This design was run with modified .lib files in place of the original ASAP7 PDK's. Gate delays, capacitances and power were changed (see the excerpt below), so these are not the results of the original ASAP7. The PDK's .lef, .gds and wire RC files are unchanged.

[config.mk]
export PLATFORM = asap7
export DESIGN_NAME = bcd_scan_display
export DESIGN_NICKNAME = d
export VERILOG_FILES = /design/src/rtl/bcd_scan_display.sv
export SDC_FILE = /design/constraint.sdc
export NUM_CORES = 1
export LEC_CHECK = 0
export BUFFER_PORTS_ARGS = -buffer_cell BUFx2_ASAP7_75t_R
export CORE_MARGIN = 0.5
export CORE_UTILIZATION = 53
export CORNER = WC
export DETAILED_ROUTE_END_ITERATION = 10
export PLACE_DENSITY = 0.77
export SLEW_MARGIN = 40
export SYNTH_ARGS = -nofsm -noshare
export SYNTH_HDL_FRONTEND = slang
export SYNTH_SLANG_ARGS = --single-unit
export WC_NLDM_LIB_FILES = /design/modified/asap7sc7p5t_AO_RVT_SS_nldm_211120.lib /design/modified/asap7sc7p5t_INVBUF_RVT_SS_nldm_220122.lib /design/modified/asap7sc7p5t_OA_RVT_SS_nldm_211120.lib /design/modified/asap7sc7p5t_SIMPLE_RVT_SS_nldm_211120.lib /design/modified/asap7sc7p5t_SEQ_RVT_SS_nldm_220123.lib
[constraint.sdc]
# times in ps, capacitances in fF
create_clock -name clk -period 680 [get_ports clk]
set_input_delay 136 -clock clk [delete_from_list [all_inputs] [get_ports clk]]
set_output_delay 136 -clock clk [all_outputs]
set_load 2 [all_outputs]
[src/rtl/bcd_scan_display.sv]
// bcd_scan_display: converts a binary value to 4 BCD digits with a sequential
// shift-add-3 engine and scans the digits onto a 4-digit common-anode
// 7-segment display (active-low anodes and segments).
// Optional feature: define LEADING_ZERO_BLANK_EN to blank the leading zero digits
// above the most significant nonzero digit. Digit 0 is never blanked.
module bcd_scan_display #(
   parameter int BIN_W       = 8,
   parameter int REFRESH_DIV = 50000
) (
   input  logic             clk,
   input  logic             rst,
   input  logic [BIN_W-1:0] bin_in,
   input  logic             load,
   output logic             busy,
   output logic [15:0]      bcd_out,
   output logic             bcd_valid,
   output logic [3:0]       an,
   output logic [6:0]       seg,
   output logic             dp
);

   localparam int CW = $clog2(BIN_W + 1);
   localparam int RW = $clog2(REFRESH_DIV);
   localparam logic [RW-1:0] REFRESH_LAST = RW'(REFRESH_DIV - 1);

   typedef enum logic [1:0] {IDLE, CONV, DONE} state_t;

   state_t           state;
   logic [BIN_W-1:0] shreg;
   logic [15:0]      scratch;
   logic [15:0]      adj;
   logic [CW-1:0]    iter;
   logic [RW-1:0]    refresh;
   logic [1:0]       idx;
   logic [3:0]       digit;
   logic             blank;
   logic [6:0]       seg_next;

   // Decimal point is never used by this display.
   assign dp = 1'b1;

   // Add-3 correction of every BCD nibble that would overflow on the next shift.
   always_comb begin
      adj = scratch;
      for (int i = 0; i < 4; i++) begin
         if (scratch[4*i +: 4] >= 4'd5)
            adj[4*i +: 4] = scratch[4*i +: 4] + 4'd3;
      end
   end

   // Conversion sequencer: accept a value, run BIN_W shift steps, publish the result.
   always_ff @(posedge clk) begin
      if (rst) begin
         state     <= IDLE;
         busy      <= 1'b0;
         bcd_out   <= 16'd0;
         bcd_valid <= 1'b0;
         shreg     <= '0;
         scratch   <= 16'd0;
         iter      <= '0;
      end else begin
         bcd_valid <= 1'b0;
         case (state)
            IDLE: begin
               if (load) begin
                  shreg   <= bin_in;
                  scratch <= 16'd0;
                  iter    <= CW'(BIN_W);
                  busy    <= 1'b1;
                  state   <= CONV;
               end
            end
            CONV: begin
               scratch <= (adj << 1) | {15'd0, shreg[BIN_W-1]};
               shreg   <= shreg << 1;
               iter    <= iter - 1'b1;
               if (iter == CW'(1))
                  state <= DONE;
            end
            DONE: begin
               bcd_out   <= scratch;
               bcd_valid <= 1'b1;
               busy      <= 1'b0;
               state     <= IDLE;
            end
            default: state <= IDLE;
         endcase
      end
   end

   // Refresh timer: each digit stays lit for REFRESH_DIV cycles, then the scan moves on.
   always_ff @(posedge clk) begin
      if (rst) begin
         refresh <= '0;
         idx     <= 2'd0;
      end else if (refresh == REFRESH_LAST) begin
         refresh <= '0;
         idx     <= idx + 2'd1;
      end else begin
         refresh <= refresh + 1'b1;
      end
   end

   // Select the digit currently being scanned and decide whether it is a blanked leading zero.
   always_comb begin
      digit = bcd_out[{idx, 2'b00} +: 4];
      blank = 1'b0;
`ifdef LEADING_ZERO_BLANK_EN
      case (idx)
         2'd1:    blank = (bcd_out[15:4] == 12'd0);
         2'd2:    blank = (bcd_out[15:8] == 8'd0);
         2'd3:    blank = (bcd_out[15:12] == 4'd0);
         default: blank = 1'b0;
      endcase
`endif
   end

   // Seven-segment decode, active-low {g,f,e,d,c,b,a}; anything that is not 0-9 stays dark.
   always_comb begin
      seg_next = 7'b1111111;
      if (!blank) begin
         case (digit)
            4'd0:    seg_next = 7'b1000000;
            4'd1:    seg_next = 7'b1111001;
            4'd2:    seg_next = 7'b0100100;
            4'd3:    seg_next = 7'b0110000;
            4'd4:    seg_next = 7'b0011001;
            4'd5:    seg_next = 7'b0010010;
            4'd6:    seg_next = 7'b0000010;
            4'd7:    seg_next = 7'b1111000;
            4'd8:    seg_next = 7'b0000000;
            4'd9:    seg_next = 7'b0010000;
            default: seg_next = 7'b1111111;
         endcase
      end
   end

   // Register the anode enable and segment pattern so the display pins are glitch-free.
   always_ff @(posedge clk) begin
      if (rst) begin
         an  <= 4'b1111;
         seg <= 7'b1111111;
      end else begin
         an  <= ~(4'b0001 << idx);
         seg <= seg_next;
      end
   end

endmodule
[asap7_excerpts/config.mk]
# Some lines of asap7/config.mk
# The design's config.mk overrides what is set with ?=.
export DONT_USE_CELLS          = *x1p*_ASAP7* *xp*_ASAP7*
export DONT_USE_CELLS          += SDF* ICG*
export PLACE_DENSITY ?= 0.60
export MIN_ROUTING_LAYER       ?= M2
export MIN_CLK_ROUTING_LAYER   ?= M4
export MAX_ROUTING_LAYER       ?= M7
[asap7_excerpts/tech.lef]
# Some lines of asap7/lef/asap7_tech_1x_201209.lef
LAYER M1
  TYPE ROUTING ;
  DIRECTION VERTICAL ;
  PITCH 0.036 ;
  WIDTH 0.018 ;
END M1
LAYER M2
  TYPE ROUTING ;
  DIRECTION HORIZONTAL ;
  WIDTH 0.018 ;
  PITCH 0.045 0.036 ;
END M2
LAYER M3
  TYPE ROUTING ;
  DIRECTION VERTICAL ;
  PITCH 0.036 ;
  WIDTH 0.018 ;
END M3
LAYER M4
  TYPE ROUTING ;
  DIRECTION HORIZONTAL ;
  PITCH 0.048 ;
  WIDTH 0.024 ;
END M4
LAYER M5
  TYPE ROUTING ;
  DIRECTION VERTICAL ;
  PITCH 0.048 ;
  WIDTH 0.024 ;
END M5
LAYER M6
  TYPE ROUTING ;
  DIRECTION HORIZONTAL ;
  PITCH 0.064 ;
  WIDTH 0.032 ;
END M6
LAYER M7
  TYPE ROUTING ;
  DIRECTION VERTICAL ;
  PITCH 0.064 ;
  WIDTH 0.032 ;
  TYPE ROUTING ;
  DIRECTION VERTICAL ;
END M7
# Some lines of asap7/lef/asap7sc7p5t_28_R_1x_220121a.lef
SITE asap7sc7p5t
  CLASS CORE ;
  SIZE 0.054 BY 0.270 ;
END asap7sc7p5t
[asap7_excerpts/setRC.tcl]
# Some lines of asap7/setRC.tcl
# Resistance in kohm and capacitance in fF, per um of wire. Final timing uses extracted values instead.
set_layer_rc -layer M2 -resistance 4.62311E-02 -capacitance 1.84542E-01
set_layer_rc -layer M3 -resistance 3.63251E-02 -capacitance 1.53955E-01
set_layer_rc -layer M4 -resistance 2.03083E-02 -capacitance 1.89434E-01
set_layer_rc -layer M5 -resistance 1.93005E-02 -capacitance 1.71593E-01
set_layer_rc -layer M6 -resistance 1.18619E-02 -capacitance 1.76146E-01
set_layer_rc -layer M7 -resistance 1.25311E-02 -capacitance 1.47030E-01
set_wire_rc -signal -resistance 3.23151E-02 -capacitance 1.73323E-01
set_wire_rc -clock -resistance 5.13971E-02 -capacitance 1.44549E-01
[asap7_excerpts/modified/cells.lib]
/* Modified .lib (not the original ASAP7 values) */
/* An excerpt, not the whole library; the values are the modified ones that the flow read. Cells:
   for some kinds of gate, the type with the most instances after synthesis (run 1). It also covers
   part of the worst setup path after synthesis (run 1). Some of that path's arcs have their delay
   table, with only the index points near the path's slews and loads. Where several tables fit an
   arc's edges, the slowest sets its delay; tables that set no delay on this path are left out. The
   other tables are samples, cut to their first index points. Units and nominal conditions, the same
   in each file, are given once. Everything else is left out. */
/* /design/modified/asap7sc7p5t_AO_RVT_SS_nldm_211120.lib (modified) */
library (asap7sc7p5t_AO_RVT_SS_nldm_211120) {
  delay_model : table_lookup;
  capacitive_load_unit (1,ff);
  leakage_power_unit : "1pW";
  time_unit : "1ps";
  voltage_unit : "1V";
  nom_voltage : 0.63;
  lu_table_template (delay_template_7x7_x1) {
    variable_1 : input_net_transition;
    variable_2 : total_output_net_capacitance;
  }
  cell (AO21x1_ASAP7_75t_R) {
    area : 0.08748;
    leakage_power () {
      value : 2473.13;
    }
    pin (Y) {
      direction : output;
      function : "(A1 * A2) + (B)";
      timing () {
        related_pin : "A1";
        timing_sense : positive_unate;
        timing_type : combinational;
        cell_rise (delay_template_7x7_x1) {
          index_1 ("5, 10, 20");
          index_2 ("0.72, 1.44, 2.88");
          values ( \
            "41.4564, 50.278, 66.5309", \
            "43.5778, 52.4047, 68.6552", \
            "47.681, 56.4502, 72.7062" \
          );
        }
      }
    }
    pin (A1) {
      direction : input;
      capacitance : 0.540231;
      rise_capacitance : 0.540231;
      fall_capacitance : 0.532413;
    }
    pin (A2) {
      direction : input;
      capacitance : 0.554665;
      rise_capacitance : 0.554415;
      fall_capacitance : 0.554665;
    }
    pin (B) {
      direction : input;
      capacitance : 0.555598;
      rise_capacitance : 0.551608;
      fall_capacitance : 0.555598;
    }
  }
}
/* /design/modified/asap7sc7p5t_INVBUF_RVT_SS_nldm_220122.lib (modified) */
library (asap7sc7p5t_INVBUF_RVT_SS_nldm_211120) {
  lu_table_template (delay_template_7x7_x1) {
    variable_1 : input_net_transition;
    variable_2 : total_output_net_capacitance;
  }
  cell (BUFx2_ASAP7_75t_R) {
    area : 0.0729;
    leakage_power () {
      value : 1980.2;
    }
    pin (Y) {
      direction : output;
      function : "A";
      timing () {
        related_pin : "A";
        timing_sense : positive_unate;
        timing_type : combinational;
        cell_rise (delay_template_7x7_x1) {
          index_1 ("5, 10, 20");
          index_2 ("1.44, 2.88");
          values ( \
            "32.7055, 39.8044", \
            "35.2476, 42.3783", \
            "40.062, 47.1283" \
          );
        }
      }
    }
    pin (A) {
      direction : input;
      capacitance : 0.562215;
      rise_capacitance : 0.562215;
      fall_capacitance : 0.562076;
    }
  }
  cell (INVx1_ASAP7_75t_R) {
    area : 0.04374;
    leakage_power () {
      value : 1294.1;
    }
    pin (Y) {
      direction : output;
      function : "!A";
      timing () {
        related_pin : "A";
        timing_sense : negative_unate;
        timing_type : combinational;
        cell_rise (delay_template_7x7_x1) {
          index_1 ("5, 10, 20");
          index_2 ("0.72, 1.44, 2.88");
          values ( \
            "12.7181, 18.7178, 30.5647", \
            "14.983, 21.0241, 32.8846", \
            "19.4688, 25.6369, 37.524" \
          );
        }
      }
    }
    pin (A) {
      direction : input;
      capacitance : 0.491951;
      rise_capacitance : 0.491951;
      fall_capacitance : 0.491395;
    }
  }
}
/* /design/modified/asap7sc7p5t_OA_RVT_SS_nldm_211120.lib (modified) */
library (asap7sc7p5t_OA_RVT_SS_nldm_211120) {
  lu_table_template (delay_template_7x7_x1) {
    variable_1 : input_net_transition;
    variable_2 : total_output_net_capacitance;
  }
  power_lut_template (power_template_7x7_x1) {
    variable_1 : input_transition_time;
    variable_2 : total_output_net_capacitance;
  }
  cell (OAI22x1_ASAP7_75t_R) {
    area : 0.1458;
    leakage_power () {
      value : 3396.87;
    }
    pin (Y) {
      direction : output;
      function : "(!A1 * !A2) + (!B1 * !B2)";
      timing () {
        related_pin : "A1";
        timing_sense : negative_unate;
        timing_type : combinational;
        cell_rise (delay_template_7x7_x1) {
          index_1 ("5, 10, 20");
          index_2 ("0.72, 1.44");
          values ( \
            "18.0545, 23.6416", \
            "19.4534, 25.1014", \
            "22.2127, 27.833" \
          );
        }
      }
      internal_power () {
        related_pin : "B2";
        when : "(!A1 * A2 * !B1)";
        rise_power (power_template_7x7_x1) {
          index_1 ("5, 10, 20");
          index_2 ("0.72, 1.44, 2.88");
          values ( \
            "0.213404, 0.21408, 0.214682", \
            "0.210802, 0.211147, 0.212614", \
            "0.208626, 0.207888, 0.210332" \
          );
        }
      }
    }
    pin (A1) {
      direction : input;
      capacitance : 1.08501;
      rise_capacitance : 1.07635;
      fall_capacitance : 1.08501;
    }
    pin (A2) {
      direction : input;
      capacitance : 1.23727;
      rise_capacitance : 1.23727;
      fall_capacitance : 1.23506;
    }
    pin (B1) {
      direction : input;
      capacitance : 0.990191;
      rise_capacitance : 0.990191;
      fall_capacitance : 0.987433;
    }
    pin (B2) {
      direction : input;
      capacitance : 1.14232;
      rise_capacitance : 1.14232;
      fall_capacitance : 1.13017;
    }
  }
}
/* /design/modified/asap7sc7p5t_SIMPLE_RVT_SS_nldm_211120.lib (modified) */
library (asap7sc7p5t_SIMPLE_RVT_SS_nldm_211120) {
  lu_table_template (delay_template_7x7_x1) {
    variable_1 : input_net_transition;
    variable_2 : total_output_net_capacitance;
  }
  power_lut_template (power_template_7x7_x1) {
    variable_1 : input_transition_time;
    variable_2 : total_output_net_capacitance;
  }
  cell (AND2x4_ASAP7_75t_R) {
    area : 0.1458;
    pin (Y) {
      direction : output;
      function : "(A * B)";
      timing () {
        related_pin : "B";
        timing_sense : positive_unate;
        timing_type : combinational;
        cell_rise (delay_template_7x7_x1) {
          index_1 ("10, 20, 40");
          index_2 ("2.88, 5.76");
          values ( \
            "45.3936, 54.3885", \
            "50.7323, 59.6982", \
            "60.5896, 69.5381" \
          );
        }
      }
    }
    pin (A) {
      direction : input;
      capacitance : 0.924229;
      rise_capacitance : 0.924229;
      fall_capacitance : 0.905268;
    }
    pin (B) {
      direction : input;
      capacitance : 0.887427;
      rise_capacitance : 0.886904;
      fall_capacitance : 0.887427;
    }
  }
  cell (AND3x1_ASAP7_75t_R) {
    area : 0.08748;
    leakage_power () {
      value : 2563.26;
    }
    pin (Y) {
      direction : output;
      function : "(A * B * C)";
    }
    pin (A) {
      direction : input;
      capacitance : 0.532208;
      rise_capacitance : 0.530635;
      fall_capacitance : 0.532208;
    }
    pin (B) {
      direction : input;
      capacitance : 0.495799;
      rise_capacitance : 0.495799;
      fall_capacitance : 0.486924;
    }
    pin (C) {
      direction : input;
      capacitance : 0.495033;
      rise_capacitance : 0.495033;
      fall_capacitance : 0.484443;
    }
  }
  cell (NAND2x1_ASAP7_75t_R) {
    area : 0.08748;
    leakage_power () {
      value : 1509.45;
    }
    pin (Y) {
      direction : output;
      function : "(!A) + (!B)";
      timing () {
        related_pin : "A";
        timing_sense : negative_unate;
        timing_type : combinational;
        cell_rise (delay_template_7x7_x1) {
          index_1 ("5, 10");
          index_2 ("0.72, 1.44");
          values ( \
            "17.5116, 23.0643", \
            "19.4351, 25.0355" \
          );
        }
      }
      internal_power () {
        related_pin : "B";
        rise_power (power_template_7x7_x1) {
          index_1 ("5, 10, 20");
          index_2 ("0.72, 1.44, 2.88");
          values ( \
            "0.105287, 0.10858, 0.110976", \
            "0.100963, 0.105087, 0.107943", \
            "0.0976052, 0.0998294, 0.103993" \
          );
        }
      }
    }
    pin (A) {
      direction : input;
      capacitance : 0.91565;
      rise_capacitance : 0.91565;
      fall_capacitance : 0.883496;
    }
    pin (B) {
      direction : input;
      capacitance : 0.9152;
      rise_capacitance : 0.915108;
      fall_capacitance : 0.9152;
    }
  }
  cell (NOR2x1_ASAP7_75t_R) {
    area : 0.08748;
    leakage_power () {
      value : 2299.3;
    }
    pin (Y) {
      direction : output;
      function : "(!A * !B)";
      timing () {
        related_pin : "A";
        timing_sense : negative_unate;
        timing_type : combinational;
        cell_rise (delay_template_7x7_x1) {
          index_1 ("5, 10, 20");
          index_2 ("0.72, 1.44");
          values ( \
            "17.9887, 23.9873", \
            "20.0941, 26.1372", \
            "23.7388, 29.8271" \
          );
        }
      }
    }
    pin (A) {
      direction : input;
      capacitance : 0.921401;
      rise_capacitance : 0.89483;
      fall_capacitance : 0.921401;
    }
    pin (B) {
      direction : input;
      capacitance : 0.936541;
      rise_capacitance : 0.936541;
      fall_capacitance : 0.934852;
    }
  }
  cell (OR3x1_ASAP7_75t_R) {
    area : 0.08748;
    leakage_power () {
      value : 1754.54;
    }
    pin (Y) {
      direction : output;
      function : "(A) + (B) + (C)";
    }
    pin (A) {
      direction : input;
      capacitance : 0.620572;
      rise_capacitance : 0.620572;
      fall_capacitance : 0.619736;
    }
    pin (B) {
      direction : input;
      capacitance : 0.57732;
      rise_capacitance : 0.569869;
      fall_capacitance : 0.57732;
    }
    pin (C) {
      direction : input;
      capacitance : 0.577909;
      rise_capacitance : 0.567814;
      fall_capacitance : 0.577909;
    }
  }
  cell (OR5x2_ASAP7_75t_R) {
    area : 0.13122;
    pin (Y) {
      direction : output;
      function : "(A) + (B) + (C) + (D) + (E)";
      timing () {
        related_pin : "A";
        timing_sense : positive_unate;
        timing_type : combinational;
        cell_fall (delay_template_7x7_x1) {
          index_1 ("80, 160");
          index_2 ("1.44, 2.88, 5.76");
          values ( \
            "117.089, 127.404, 143.571", \
            "139.902, 150.553, 167.054" \
          );
        }
      }
    }
    pin (A) {
      direction : input;
      capacitance : 0.545087;
      rise_capacitance : 0.545087;
      fall_capacitance : 0.537158;
    }
    pin (B) {
      direction : input;
      capacitance : 0.488242;
      rise_capacitance : 0.484207;
      fall_capacitance : 0.488242;
    }
    pin (C) {
      direction : input;
      capacitance : 0.486376;
      rise_capacitance : 0.480064;
      fall_capacitance : 0.486376;
    }
    pin (D) {
      direction : input;
      capacitance : 0.489024;
      rise_capacitance : 0.480538;
      fall_capacitance : 0.489024;
    }
    pin (E) {
      direction : input;
      capacitance : 0.531689;
      rise_capacitance : 0.520522;
      fall_capacitance : 0.531689;
    }
  }
  cell (TIEHIx1_ASAP7_75t_R) {
    area : 0.04374;
    leakage_power () {
      value : 1.9072;
    }
    pin (H) {
      direction : output;
      function : "1";
    }
  }
  cell (XNOR2x2_ASAP7_75t_R) {
    area : 0.16038;
    leakage_power () {
      value : 6297.52;
    }
    pin (Y) {
      direction : output;
      function : "(A * B) + (!A * !B)";
    }
    pin (A) {
      direction : input;
      capacitance : 0.830016;
      rise_capacitance : 0.829267;
      fall_capacitance : 0.830016;
    }
    pin (B) {
      direction : input;
      capacitance : 0.790088;
      rise_capacitance : 0.790088;
      fall_capacitance : 0.711756;
    }
  }
  cell (XOR2x2_ASAP7_75t_R) {
    area : 0.16038;
    pin (Y) {
      direction : output;
      function : "(A * !B) + (!A * B)";
      timing () {
        related_pin : "B";
        timing_sense : negative_unate;
        timing_type : combinational;
        when : "A";
        cell_rise (delay_template_7x7_x1) {
          index_1 ("40, 80, 160");
          index_2 ("1.44, 2.88");
          values ( \
            "72.5193, 79.7389", \
            "84.504, 91.7054", \
            "101.454, 108.737" \
          );
        }
      }
    }
    pin (A) {
      direction : input;
      capacitance : 0.779475;
      rise_capacitance : 0.720826;
      fall_capacitance : 0.779475;
    }
    pin (B) {
      direction : input;
      capacitance : 0.829064;
      rise_capacitance : 0.829064;
      fall_capacitance : 0.8217;
    }
  }
}
/* /design/modified/asap7sc7p5t_SEQ_RVT_SS_nldm_220123.lib (modified) */
library (asap7sc7p5t_SEQ_RVT_SS_nldm_220123) {
  lu_table_template (delay_template_7x7) {
    variable_1 : input_net_transition;
    variable_2 : total_output_net_capacitance;
  }
  power_lut_template (passive_power_template_7x1) {
    variable_1 : input_transition_time;
  }
  cell (DFFHQNx1_ASAP7_75t_R) {
    area : 0.2916;
    leakage_power () {
      value : 3651.96;
    }
    pin (QN) {
      direction : output;
      function : "IQN";
      timing () {
        related_pin : "CLK";
        timing_sense : non_unate;
        timing_type : rising_edge;
        cell_fall (delay_template_7x7) {
          index_1 ("5, 10");
          index_2 ("1.44, 2.88, 5.76, 11.52");
          values ( \
            "127.465, 149.044, 180.459, 231.937", \
            "130.449, 152.049, 183.473, 234.943" \
          );
        }
      }
    }
    pin (CLK) {
      direction : input;
      capacitance : 0.343911;
      rise_capacitance : 0.343857;
      fall_capacitance : 0.343911;
      internal_power () {
        when : "(!D * !QN)";
        fall_power (passive_power_template_7x1) {
          index_1 ("5, 10, 20");
          values ( \
            "0.374581, 0.372835, 0.369435" \
          );
        }
      }
    }
    pin (D) {
      direction : input;
      capacitance : 0.404039;
      rise_capacitance : 0.404039;
      fall_capacitance : 0.399366;
    }
    ff (IQN,IQNN) {
      clocked_on : "CLK";
      next_state : "!D";
    }
  }
}
Results with the modified .lib:
The excerpt's cells in the synthesized netlist (run 1)
instances and area
  cell type                      count  area of all instances (µm²)
  DFFHQNx1                       77     22.453
  INVx1                          50     2.187
  NAND2x1                        38     3.324
  OAI22x1                        26     3.791
  BUFx2                          25     1.822
  AO21x1                         23     2.012
  AND3x1                         18     1.575
  OR3x1                          18     1.575
  NOR2x1                         8      0.700
  XNOR2x2                        6      0.962
  XOR2x2                         2      0.321
  AND2x4                         1      0.146
  OR5x2                          1      0.131
  TIEHIx1                        1      0.044
  types not in the excerpt (18)  95     10.731
  all cells                      389    51.774

Worst setup path after synthesis (run 1), arc by arc
No wires, ideal clock.

launch
  kind = flip-flop to flip-flop
  clock arrival at the launching flip-flop = 0.0 ps

arc by arc
  cell type  arc      transitions  input slew (ps)  fanout  load capacitance (fF)  arc delay (ps)  output arrival (ps)
  DFFHQNx1   CLK->QN  rise->fall   0.0              5       3.48                   152.6           152.6
  OR5x2      A->Y     fall->fall   99.9             3       2.07                   127.3           279.9
  OR4x2      C->Y     fall->fall   48.0             6       3.65                   113.0           392.9
  OR5x1      E->Y     fall->fall   53.4             2       1.34                   109.1           502.1
  XOR2x2     B->Y     fall->rise   44.4             1       0.89                   71.1            573.1
  AND2x4     B->Y     rise->rise   20.5             1       0.40                   43.3            616.4

end of the path
  arrival = 616.4 ps
  required time = 631.5 ps
  slack = 15.1 ps

Results with the modified .lib:
==> results.txt, run 1 <==
Outcome = completed
Die H = 10.9 µm
Ys Warns = 1
Routed wl M4 = 52 µm
Async SR Flop Fraction = 0%
Drt wl/cell = 1.57 µm
Placed inst area = 56.8 µm²
Reg2Reg Setup Slack = 31 ps
Root buf cell = BUFx2
Worst-path clk slew = 63 ps
Post-synthesis register bit count = 77
Worst slew pin tran = 181 ps
Sum Neg Setup Slack = 0 ps
CP Capture Type = register
FF/Latch Area = 22.5 µm²
Count of final max-slew check failures = 0
Synthesized cell area = 51.8 µm²
Crit start category = register
Max FO, Critical Path = 3
Post-DP HPWL = 611 µm
Num CTS Buffers = 9
Post-CTS Setup Repair Bufs = 0
Tmin final = 649 ps
Ant. Diodes = 0
Global-route wire length before repair = 1.37 mm
FP Rows = 36
Fillers = 506
Multi-input logic area = 25.2 µm²
Required time of the critical path = 785 ps
Number of max-cap violations = 0
Core outline area = 95.5 µm²
Final wirelength = 814 µm
Number of distinct library cells after synthesis = 32
Initial core utilization = 54.2%
M3 WL post-DR = 411 µm
CTS H-tree lvls = 3
Syn avg cell area = 0.133 µm²
Peak supply drop = 1.24 mV
Cells after synthesis = 389
DRC = 0
M2 WL = 336 µm
Final ANT Viol Nets = 0
Layout Utilization = 61.4%
Placed cell count = 499
Highest routed metal layer = M5
Unrepaired setup endpoints after global routing = false
Final worst slack = 30.8 ps
Die Wd = 10.9 µm
Largest area contributor in the netlist = DFFHQNx1
I/O Pins = 41
Final Cell Area = 58.7 µm²
Hold_buf cts = 0
Final Setup Violations = 0
Reg2Reg Depth = 5
Final nets = 453
Final hold vios = 0
Share of cells above drive strength 1 = 32.2%
P per Cell Area = 2600 mW/mm²
Sequential area share after synthesis = 43.4%
CTS Sinks = 77
Most frequent cell after synthesis = DFFHQNx1
Gr usage total = 8.76%
DP Worst Slack = 46.5 ps
Number of global-route vias before repair = 3128
Primary FF master, synth = DFFHQNx1
Mapped Nets = 400
Worst Path Arrival = 754 ps
Worst skew pair latency = 135 ps
1st-pass router iterations = 3
Crit share post-route = 95.5%
Max Freq = 1540 MHz
GRT overflow = 0
Post-CTS sizing = 0
Hold Crit Depth = 3
HP Start = load
Largest net degree at the start of global routing = 26
Area Growth Syn to Fin = 13.3%
Setup Crit Path Kind = register to register
DRT iter0 DRCs = 68
Slew headroom = 43.3%
Leakage power = 1020 nW
Share of the synthesized area in the top cell type = 43.4%
Worst-case clock skew = 13.1 ps
CTS tree = built
Ranking of synthesized cells by area = DFFHQNx1 43%, OAI22x1 7.3%, NAND2x1 6.4%, OA211x2 4.3%, INVx1 4.2%
Synth top cells by count = 77 x DFFHQNx1, 50 x INVx1, 38 x NAND2x1
Hold crit path type = input port to register
Die area = 118 µm²
Setup crit start = refresh[6]
Port Buffers = 39
CTS max path bufs = 2
Vias per cell = 6.73
Reg2Reg Launch Point = refresh[6]
GPL Wtd Cong = 0.524
Final non-filler cell total = 519
Routed vias = 3493
[metrics by stage]
stage	hold WS (ps)	power [mW]
after CTS	58.4	0.153
after global routing	48.7	0.158
after global placement	125	0.112
after detailed placement	126	0.112
final	60.5	0.152
after floorplan	121	0.109
[registers in the layout, summed over array words and instances (netlist names)]
register	flops
iter	4
shreg	8
seg	7
bcd_out	16
an	4
scratch	16
busy	1
state	2
bcd_valid	1
idx	2
refresh	16
[per-layer routing]
layer / track usage (%) / up-vias
M6: 0 / 0
M2: 19.5 / 1877
M7: 0 / -
M3: 17.7 / 151
M5: 2.53 / 0
M1: - / 1445
M4: 2.91 / 20
[critical path, cell delays in order (launching register included)]
cell      delay, ps
DFFHQNx1        160
OR5x2           131
OR4x2           103
OR5x1           110
XOR2x2           73
AND2x4           44
[layout by cell type (no fill, tap or decap), drive strengths merged]
| cell | instances |
|---|---|
| AOI211 | 7 |
| OAI22 | 26 |
| TIEHI | 1 |
| INV | 50 |
| OA211 | 19 |
| AND3 | 19 |
| OAI21 | 8 |
| BUF | 84 |
| OR2 | 8 |
| AO221 | 2 |
| OR4 | 8 |
| AOI21 | 6 |
| OR3 | 18 |
| AND2 | 12 |
| AO32 | 4 |
| AO21 | 23 |
| OA21 | 8 |
| NOR2 | 8 |
| XNOR2 | 6 |
| DFFHQN | 77 |
| NAND2 | 38 |
| XOR2 | 2 |
| NOR3 | 1 |
| OR5 | 2 |
| AO22 | 1 |
| AND4 | 9 |
[where the power goes]
| part | internal [mW] | total [mW] | switching (mW) |
|---|---|---|---|
| logic | 0.00638 | 0.0170 | 0.00986 |
| clock network | 0.0137 | 0.0436 | 0.0299 |
| registers | 0.0897 | 0.0919 | 0.00196 |
| total | 0.110 | 0.152 | 0.0417 |
[final timing paths]
path / to
hold / removal: busy
hold reg to reg: bcd_out[12]
setup reg to reg: refresh[15]
setup / recovery: refresh[15]
[kinds of logic after synthesis]
kind of cell,after synthesis,synth area share [%]
other,1,0.0845
AOI/OAI and AO/OA,104,24.3
buffers and inverters,76,7.91
and+or+nand+nor,123,21.9
DFF,77,43.4
xor gates and xnor gates,8,2.48
[final cells by class]
class	count	share of cell area, %
Inverter	50	3.73
Timing Repair Buffer	68	9.00
Sequential cell	77	38.3
Multi-Input combinational cell	235	42.9
Tap cell	72	3.58
Tie cell	1	0.0746
Clock buffer	16	2.41
Power figures use the tool's default switching activity.
==> run 2, diff against run 1 <==
CORE_UTILIZATION = 30   (was 53)
CTS_CLUSTER_DIAMETER = 40   (was default)
PLACE_DENSITY = default   (was 0.77)
SKIP_LAST_GASP = 1   (was default)
Results with the modified .lib:
==> results.txt, run 2 (synthesis results as in run 1) <==
Outcome = completed
Count of final max-slew check failures = 0 (unchanged)
Share of cells above drive strength 1 = 32.3% (+0.072 points)
P per Cell Area = 2670 mW/mm² (+2.7%)
Max Freq = 1520 MHz (-1.1%)
DRC = 0 (unchanged)
DRT iter0 DRCs = 105 (+54%)
Number of global-route vias before repair = 3297 (+5.4%)
Global routing usage on M2 = 13.0% (-6.5 points)
Final wirelength = 894 µm (+9.8%)
Crit share post-route = 96.5% (+1.0 points)
CTS max path bufs = 2 (unchanged)
CP Capture Type = register
Area Growth Syn to Fin = 14.8%
Biggest regs = bcd_out: 16 flops, refresh: 16 flops, scratch: 16 flops
Worst-case clock skew = 8.21 ps (-4.92 ps)
Share of total power in the clock network = 31.6% (+3.0 points)
FP Rows = 48 (+33%)
Drt wl/cell = 1.65 µm (+5.2%)
Worst skew pair latency = 131 ps (-4 ps)
Final Cell Area = 59.4 µm² (+1.3%)
Peak supply drop = 0.586 mV (-53%)
Post-DP HPWL = 665 µm (+8.9%)
Final ANT Viol Nets = 0 (unchanged)
Crit start category = register
Global-route wire length before repair = 1.48 mm (+7.8%)
Die H = 14.1 µm (+30%)
Initial core utilization = 30.6% (-24 points)
Required time of the critical path = 767 ps (-17 ps)
Final Setup Violations = 0 (unchanged)
GRT overflow = 0 (unchanged)
Port Buffers = 39 (unchanged)
I/O Pins = 41 (unchanged)
1st-pass router iterations = 4 (+1)
CTS tree = built
Worst Path Arrival = 743 ps (-11 ps)
Tmin final = 656 ps (+6.92 ps)
Worst slew pin tran = 176 ps (-5.56 ps)
Combinational group share of total power = 10.6% (-0.6 points)
Worst-path clk slew = 44 ps (-19 ps)
Gr busiest metal = M2
Slew headroom = 45.1% (+1.7 points)
Max FO, Critical Path = 9 (+6)
Num CTS Buffers = 9 (unchanged)
Leakage power = 1020 nW (+0.73%)
Largest net degree at the start of global routing = 18 (-31%)
Commonest cells after routing, fill and taps aside = 74 x DFFHQNx1, 63 x BUFx2, 51 x INVx1, 38 x NAND2x1, 26 x OAI22x1
Die area = 200 µm² (+69%)
Most common cell after layout, fill and taps aside = DFFHQNx1
Core outline area = 169 µm² (+77%)
Hold_buf cts = 0 (unchanged)
Setup Crit Path Kind = register to register
Reg2Reg Launch Point = state[0]
Design Power = 0.159 mW (+4.0%)
Vias per cell = 6.38 (-5.2%)
Hold crit path type = input port to register
Number of max-cap violations = 0 (unchanged)
Ant. Diodes = 0 (unchanged)
Sum Neg Setup Slack = 0 ps (unchanged)
Switching share of power = 28.1% (+0.77 points)
Final hold vios = 0 (unchanged)
CTS Sinks = 77 (unchanged)
Setup crit start = state[0]
Grt M4 use = 2.70% (-0.21 points)
Internal power consumption = 0.113 mW (+3.0%)
Post-CTS Setup Repair Bufs = 0 (unchanged)
Seq pwr share = 57.8% (-2.5 points)
M3 Usage GRT = 11.3% (-6.4 points)
CTS H-tree lvls = 3 (unchanged)
Root buf cell = BUFx4
Unrepaired setup endpoints after global routing = false
Post-CTS sizing = 0 (unchanged)
HP Start = load
Die Wd = 14.1 µm (+30%)
Final nets = 452 (-0.22%)
GPL Wtd Cong = 0.551 (+5.0%)
Sw Pwr = 0.0446 mW (+7.0%)
Gr usage total = 5.79% (-3.0 points)
Placed inst area = 57.6 µm² (+1.3%)
Routed vias = 3459 (-0.97%)
-- run 2: per-stage QoR --
stage / hold WS, ps / cells / worst slack (ps) / utilization (%)
after floorplan: 121 / 389 / 15.1 / -
after global placement: 125 / 520 / 47.4 / 33.7
after detailed placement: 125 / 524 / 41.0 / 34.0
after CTS: 67.8 / 540 / 25.8 / 35.0
after global routing: 62.3 / 542 / 0.710 / 35.1
final: 69.4 / 542 / 23.9 / 35.1
-- run 2: metal layers --
layer	vias up	part of all wire [%]	wire [µm]
M1	1443	-	-
M7	-	0	0
M5	0	1.9	17
M4	26	6.8	61
M3	121	48	430
M2	1869	43	384
M6	0	0	0
-- run 2: final timing paths --
check	depth (start not counted)	to	slack, ps
worst max register to register	7	bcd_out[11]	24
worst min register to register	1	bcd_out[13]	126
worst min-delay path	3	busy	69
worst max-delay path	7	bcd_out[11]	24
-- run 2: power groups by stage --
stage / clock network [mW] / logic, mW / registers (mW)
finish: 0.0501 / 0.0168 / 0.0917
global route: 0.0546 / 0.0179 / 0.0919
CTS: 0.0511 / 0.0168 / 0.0918
detailed placement: 0 / 0.0167 / 0.0955
global placement: 0 / 0.0164 / 0.0955
floorplan: 0 / 0.0136 / 0.0954
-- run 2: worst max-delay path: stages (launching register included) --
cell and delay (ps):
DFFHQNx1 166, INVx1 94, BUFx2 83, OR3x1 62
BUFx2 64, BUFx6f 59, BUFx4f 55, OAI22x1 27
-- run 2: cell type report --
type / instances / area (µm²)
inverter: 50 / 2.19
clock inverter: 4 / 0.277
timing repair buffer: 67 / 5.03
multi-input combinational: 235 / 25.2
fill: 763 / 110
clock buffer: 12 / 1.41
tap: 96 / 2.80
tie: 1 / 0.0437
sequential: 77 / 22.5
==> run 3, diff against run 2 <==
BUFFER_PORTS_ARGS = default   (was -buffer_cell BUFx2_ASAP7_75t_R)
DONT_BUFFER_PORTS = 1   (was default)
Results with the modified .lib:
==> results.txt, run 3 (synthesis results as in run 1) <==
Max Freq = 1520 MHz (-0.23%)
Crit share post-route = 96.7% (+0.22 points)
CP Capture Type = register
Number of global-route vias before repair = 3052 (-7.4%)
Final worst slack = 22.4 ps (-1.50 ps)
Die Wd = 14.1 µm (unchanged)
Reg2Reg Launch Point = refresh[6]
CP max stage delay = 154 ps (-12 ps)
Commonest cells after routing, fill and taps aside = 75 x DFFHQNx1, 50 x INVx1, 38 x NAND2x1, 26 x OAI22x1, 25 x BUFx2
P per Cell Area = 2840 mW/mm² (+6.3%)
M2 WL = 387 µm (+0.78%)
FF/Latch Area = 22.5 µm² (about the same)
Sw Pwr = 0.0447 mW (+0.23%)
Largest net degree at the start of global routing = 18 (unchanged)
Leakage power = 961 nW (-6.0%)
CTS tree = built
Routed vias = 3340 (-3.4%)
FP Rows = 48 (unchanged)
Worst Hold End = busy
GPL Wtd Cong = 0.550 (about the same)
Crit start category = register
Reg2Reg Setup Slack = 22 ps (-2 ps)
Worst-case clock skew = 8.02 ps (-0.197 ps)
Final non-filler cell total = 504 (-7.0%)
Most common cell after layout, fill and taps aside = DFFHQNx1
Reg2Reg Depth = 5 (-2)
Die area = 200 µm² (unchanged)
Routed wl M4 = 67 µm (+9.8%)
Port Buffers = 0 (-100%)
Max FO, Critical Path = 6 (-3)
Final wirelength = 886 µm (-0.89%)
Hold crit path type = input port to register
Worst slew pin tran = 179 ps (+3.46 ps)
Layout Utilization = 33.5% (-1.6 points)
Final Cell Area = 56.8 µm² (-4.5%)
Root buf cell = BUFx4
Worst skew pair latency = 131 ps (about the same)
Ant. Diodes = 0 (unchanged)
Post-DP HPWL = 641 µm (-3.7%)
Outcome = completed
CTS Sinks = 77 (unchanged)
Tmin final = 658 ps (+1.50 ps)
Unrepaired setup endpoints after global routing = false
Worst-path clk slew = 46 ps (+2 ps)
DRC = 0 (unchanged)
Setup Crit Path Kind = register to register
Area Growth Syn to Fin = 9.66%
Num CTS Buffers = 9 (unchanged)
CTS max path bufs = 2 (unchanged)
Gr usage total = 5.70% (-0.087 points)
Drt wl/cell = 1.76 µm (+6.6%)
Buf+Inv Stages, Crit Path = 0 (-5)
Crit-path cells = OR5x2 > OR4x2 > OR5x1 > XOR2x2 > AND2x4
Switching share of power = 27.8% (-0.36 points)
CTS H-tree lvls = 3 (unchanged)
Worst Path Arrival = 760 ps (+16 ps)
Share of cells above drive strength 1 = 26.0% (-6.3 points)
GRT overflow = 0 (unchanged)
Multi-input logic area = 25.2 µm² (unchanged)
Fillers = 781 (+2.4%)
Setup crit start = refresh[6]
Initial core utilization = 30.6% (unchanged)
Final nets = 414 (-8.4%)
Peak supply drop = 0.701 mV (+20%)
Combinational group share of total power = 9.5% (-1.1 points)
Count of final max-slew check failures = 0 (unchanged)
End of the worst register-to-register path = refresh[15]
Final Setup Violations = 0 (unchanged)
Die H = 14.1 µm (unchanged)
Share of total power in the clock network = 33.5% (+1.9 points)
Vias per cell = 6.63 (+3.8%)
Sum Neg Setup Slack = 0 ps (unchanged)
Core outline area = 169 µm² (unchanged)
Worst path top cell family by delay = simple AND/OR/NAND/NOR gates
DP Worst Slack = 21.7 ps (-19.2 ps)
WHS = 13.2 ps (-56.2 ps)
Final ANT Viol Nets = 0 (unchanged)
Slew headroom = 44.0% (-1.1 points)
HP Start = load
Design Power = 0.161 mW (+1.5%)
Placed inst area = 54.6 µm² (-5.1%)
Internal power consumption = 0.115 mW (+2.1%)
Biggest regs = bcd_out: 16 flops, refresh: 16 flops, scratch: 16 flops
Number of max-cap violations = 0 (unchanged)
Placed cell count = 485 (-7.4%)
I/O Pins = 41 (unchanged)
Final hold vios = 0 (unchanged)
1st-pass router iterations = 3 (-1)
DRT iter0 DRCs = 72 (-31%)
M3 WL post-DR = 410 µm (-4.7%)
Post-CTS Setup Repair Bufs = 0 (unchanged)
Hold Crit Depth = 2 (-1)
CP max-delay cell = DFFHQNx1
Post-CTS sizing = 0 (unchanged)
Global-route wire length before repair = 1.43 mm (-3.4%)
Required time of the critical path = 782 ps (+15 ps)
Seq pwr share = 57.0% (-0.8 points)
run 3: how the worst max path moves through the flow:
stage / endpoint / slack [ps] / cells past startpoint
2_1_floorplan: refresh[15] / 15 / 5
3_3_place_gp: refresh[15] / 33 / 5
3_5_place_dp: refresh[15] / 22 / 8
4_1_cts: refresh[15] / 20 / 5
5_1_grt: refresh[15] / 6 / 5
6_report: refresh[15] / 22 / 5
run 3: what timing repair did:
action / CTS / global route
hold buffers: 3 / 1
endpoints found under the hold margin: 11 / 1
endpoints found under the setup margin: 0 / 1
run 3: final cells by class:
type                    instances  area share (%)
multi-input cells             235            44.4
flip-flops and latches         77            39.6
well taps                      96            4.93
inverters                      50            3.85
repair buffers                 29            3.83
clock buffers                  13            2.85
clock inverters                 3           0.488
tie cells                       1          0.0770
run 3: routing by layer:
layer	share of wire [%]	vias to the layer above	track usage, %
M7	0	-	0
M6	0	0	0
M5	2.4	0	1.66
M4	7.6	20	2.50
M3	46	123	10.8
M2	44	1830	13.0
M1	-	1367	-
run 3: power groups by stage:
| stage | clock, mW | sequential [mW] | combinational [mW] |
|---|---|---|---|
| 2_1_floorplan | 0 | 0.0954 | 0.0136 |
| 4_1_cts | 0.0552 | 0.0917 | 0.0154 |
| 3_5_place_dp | 0 | 0.0955 | 0.0148 |
| 6_report | 0.0539 | 0.0917 | 0.0154 |
| 3_3_place_gp | 0 | 0.0955 | 0.0143 |
| 5_1_grt | 0.0584 | 0.0919 | 0.0163 |
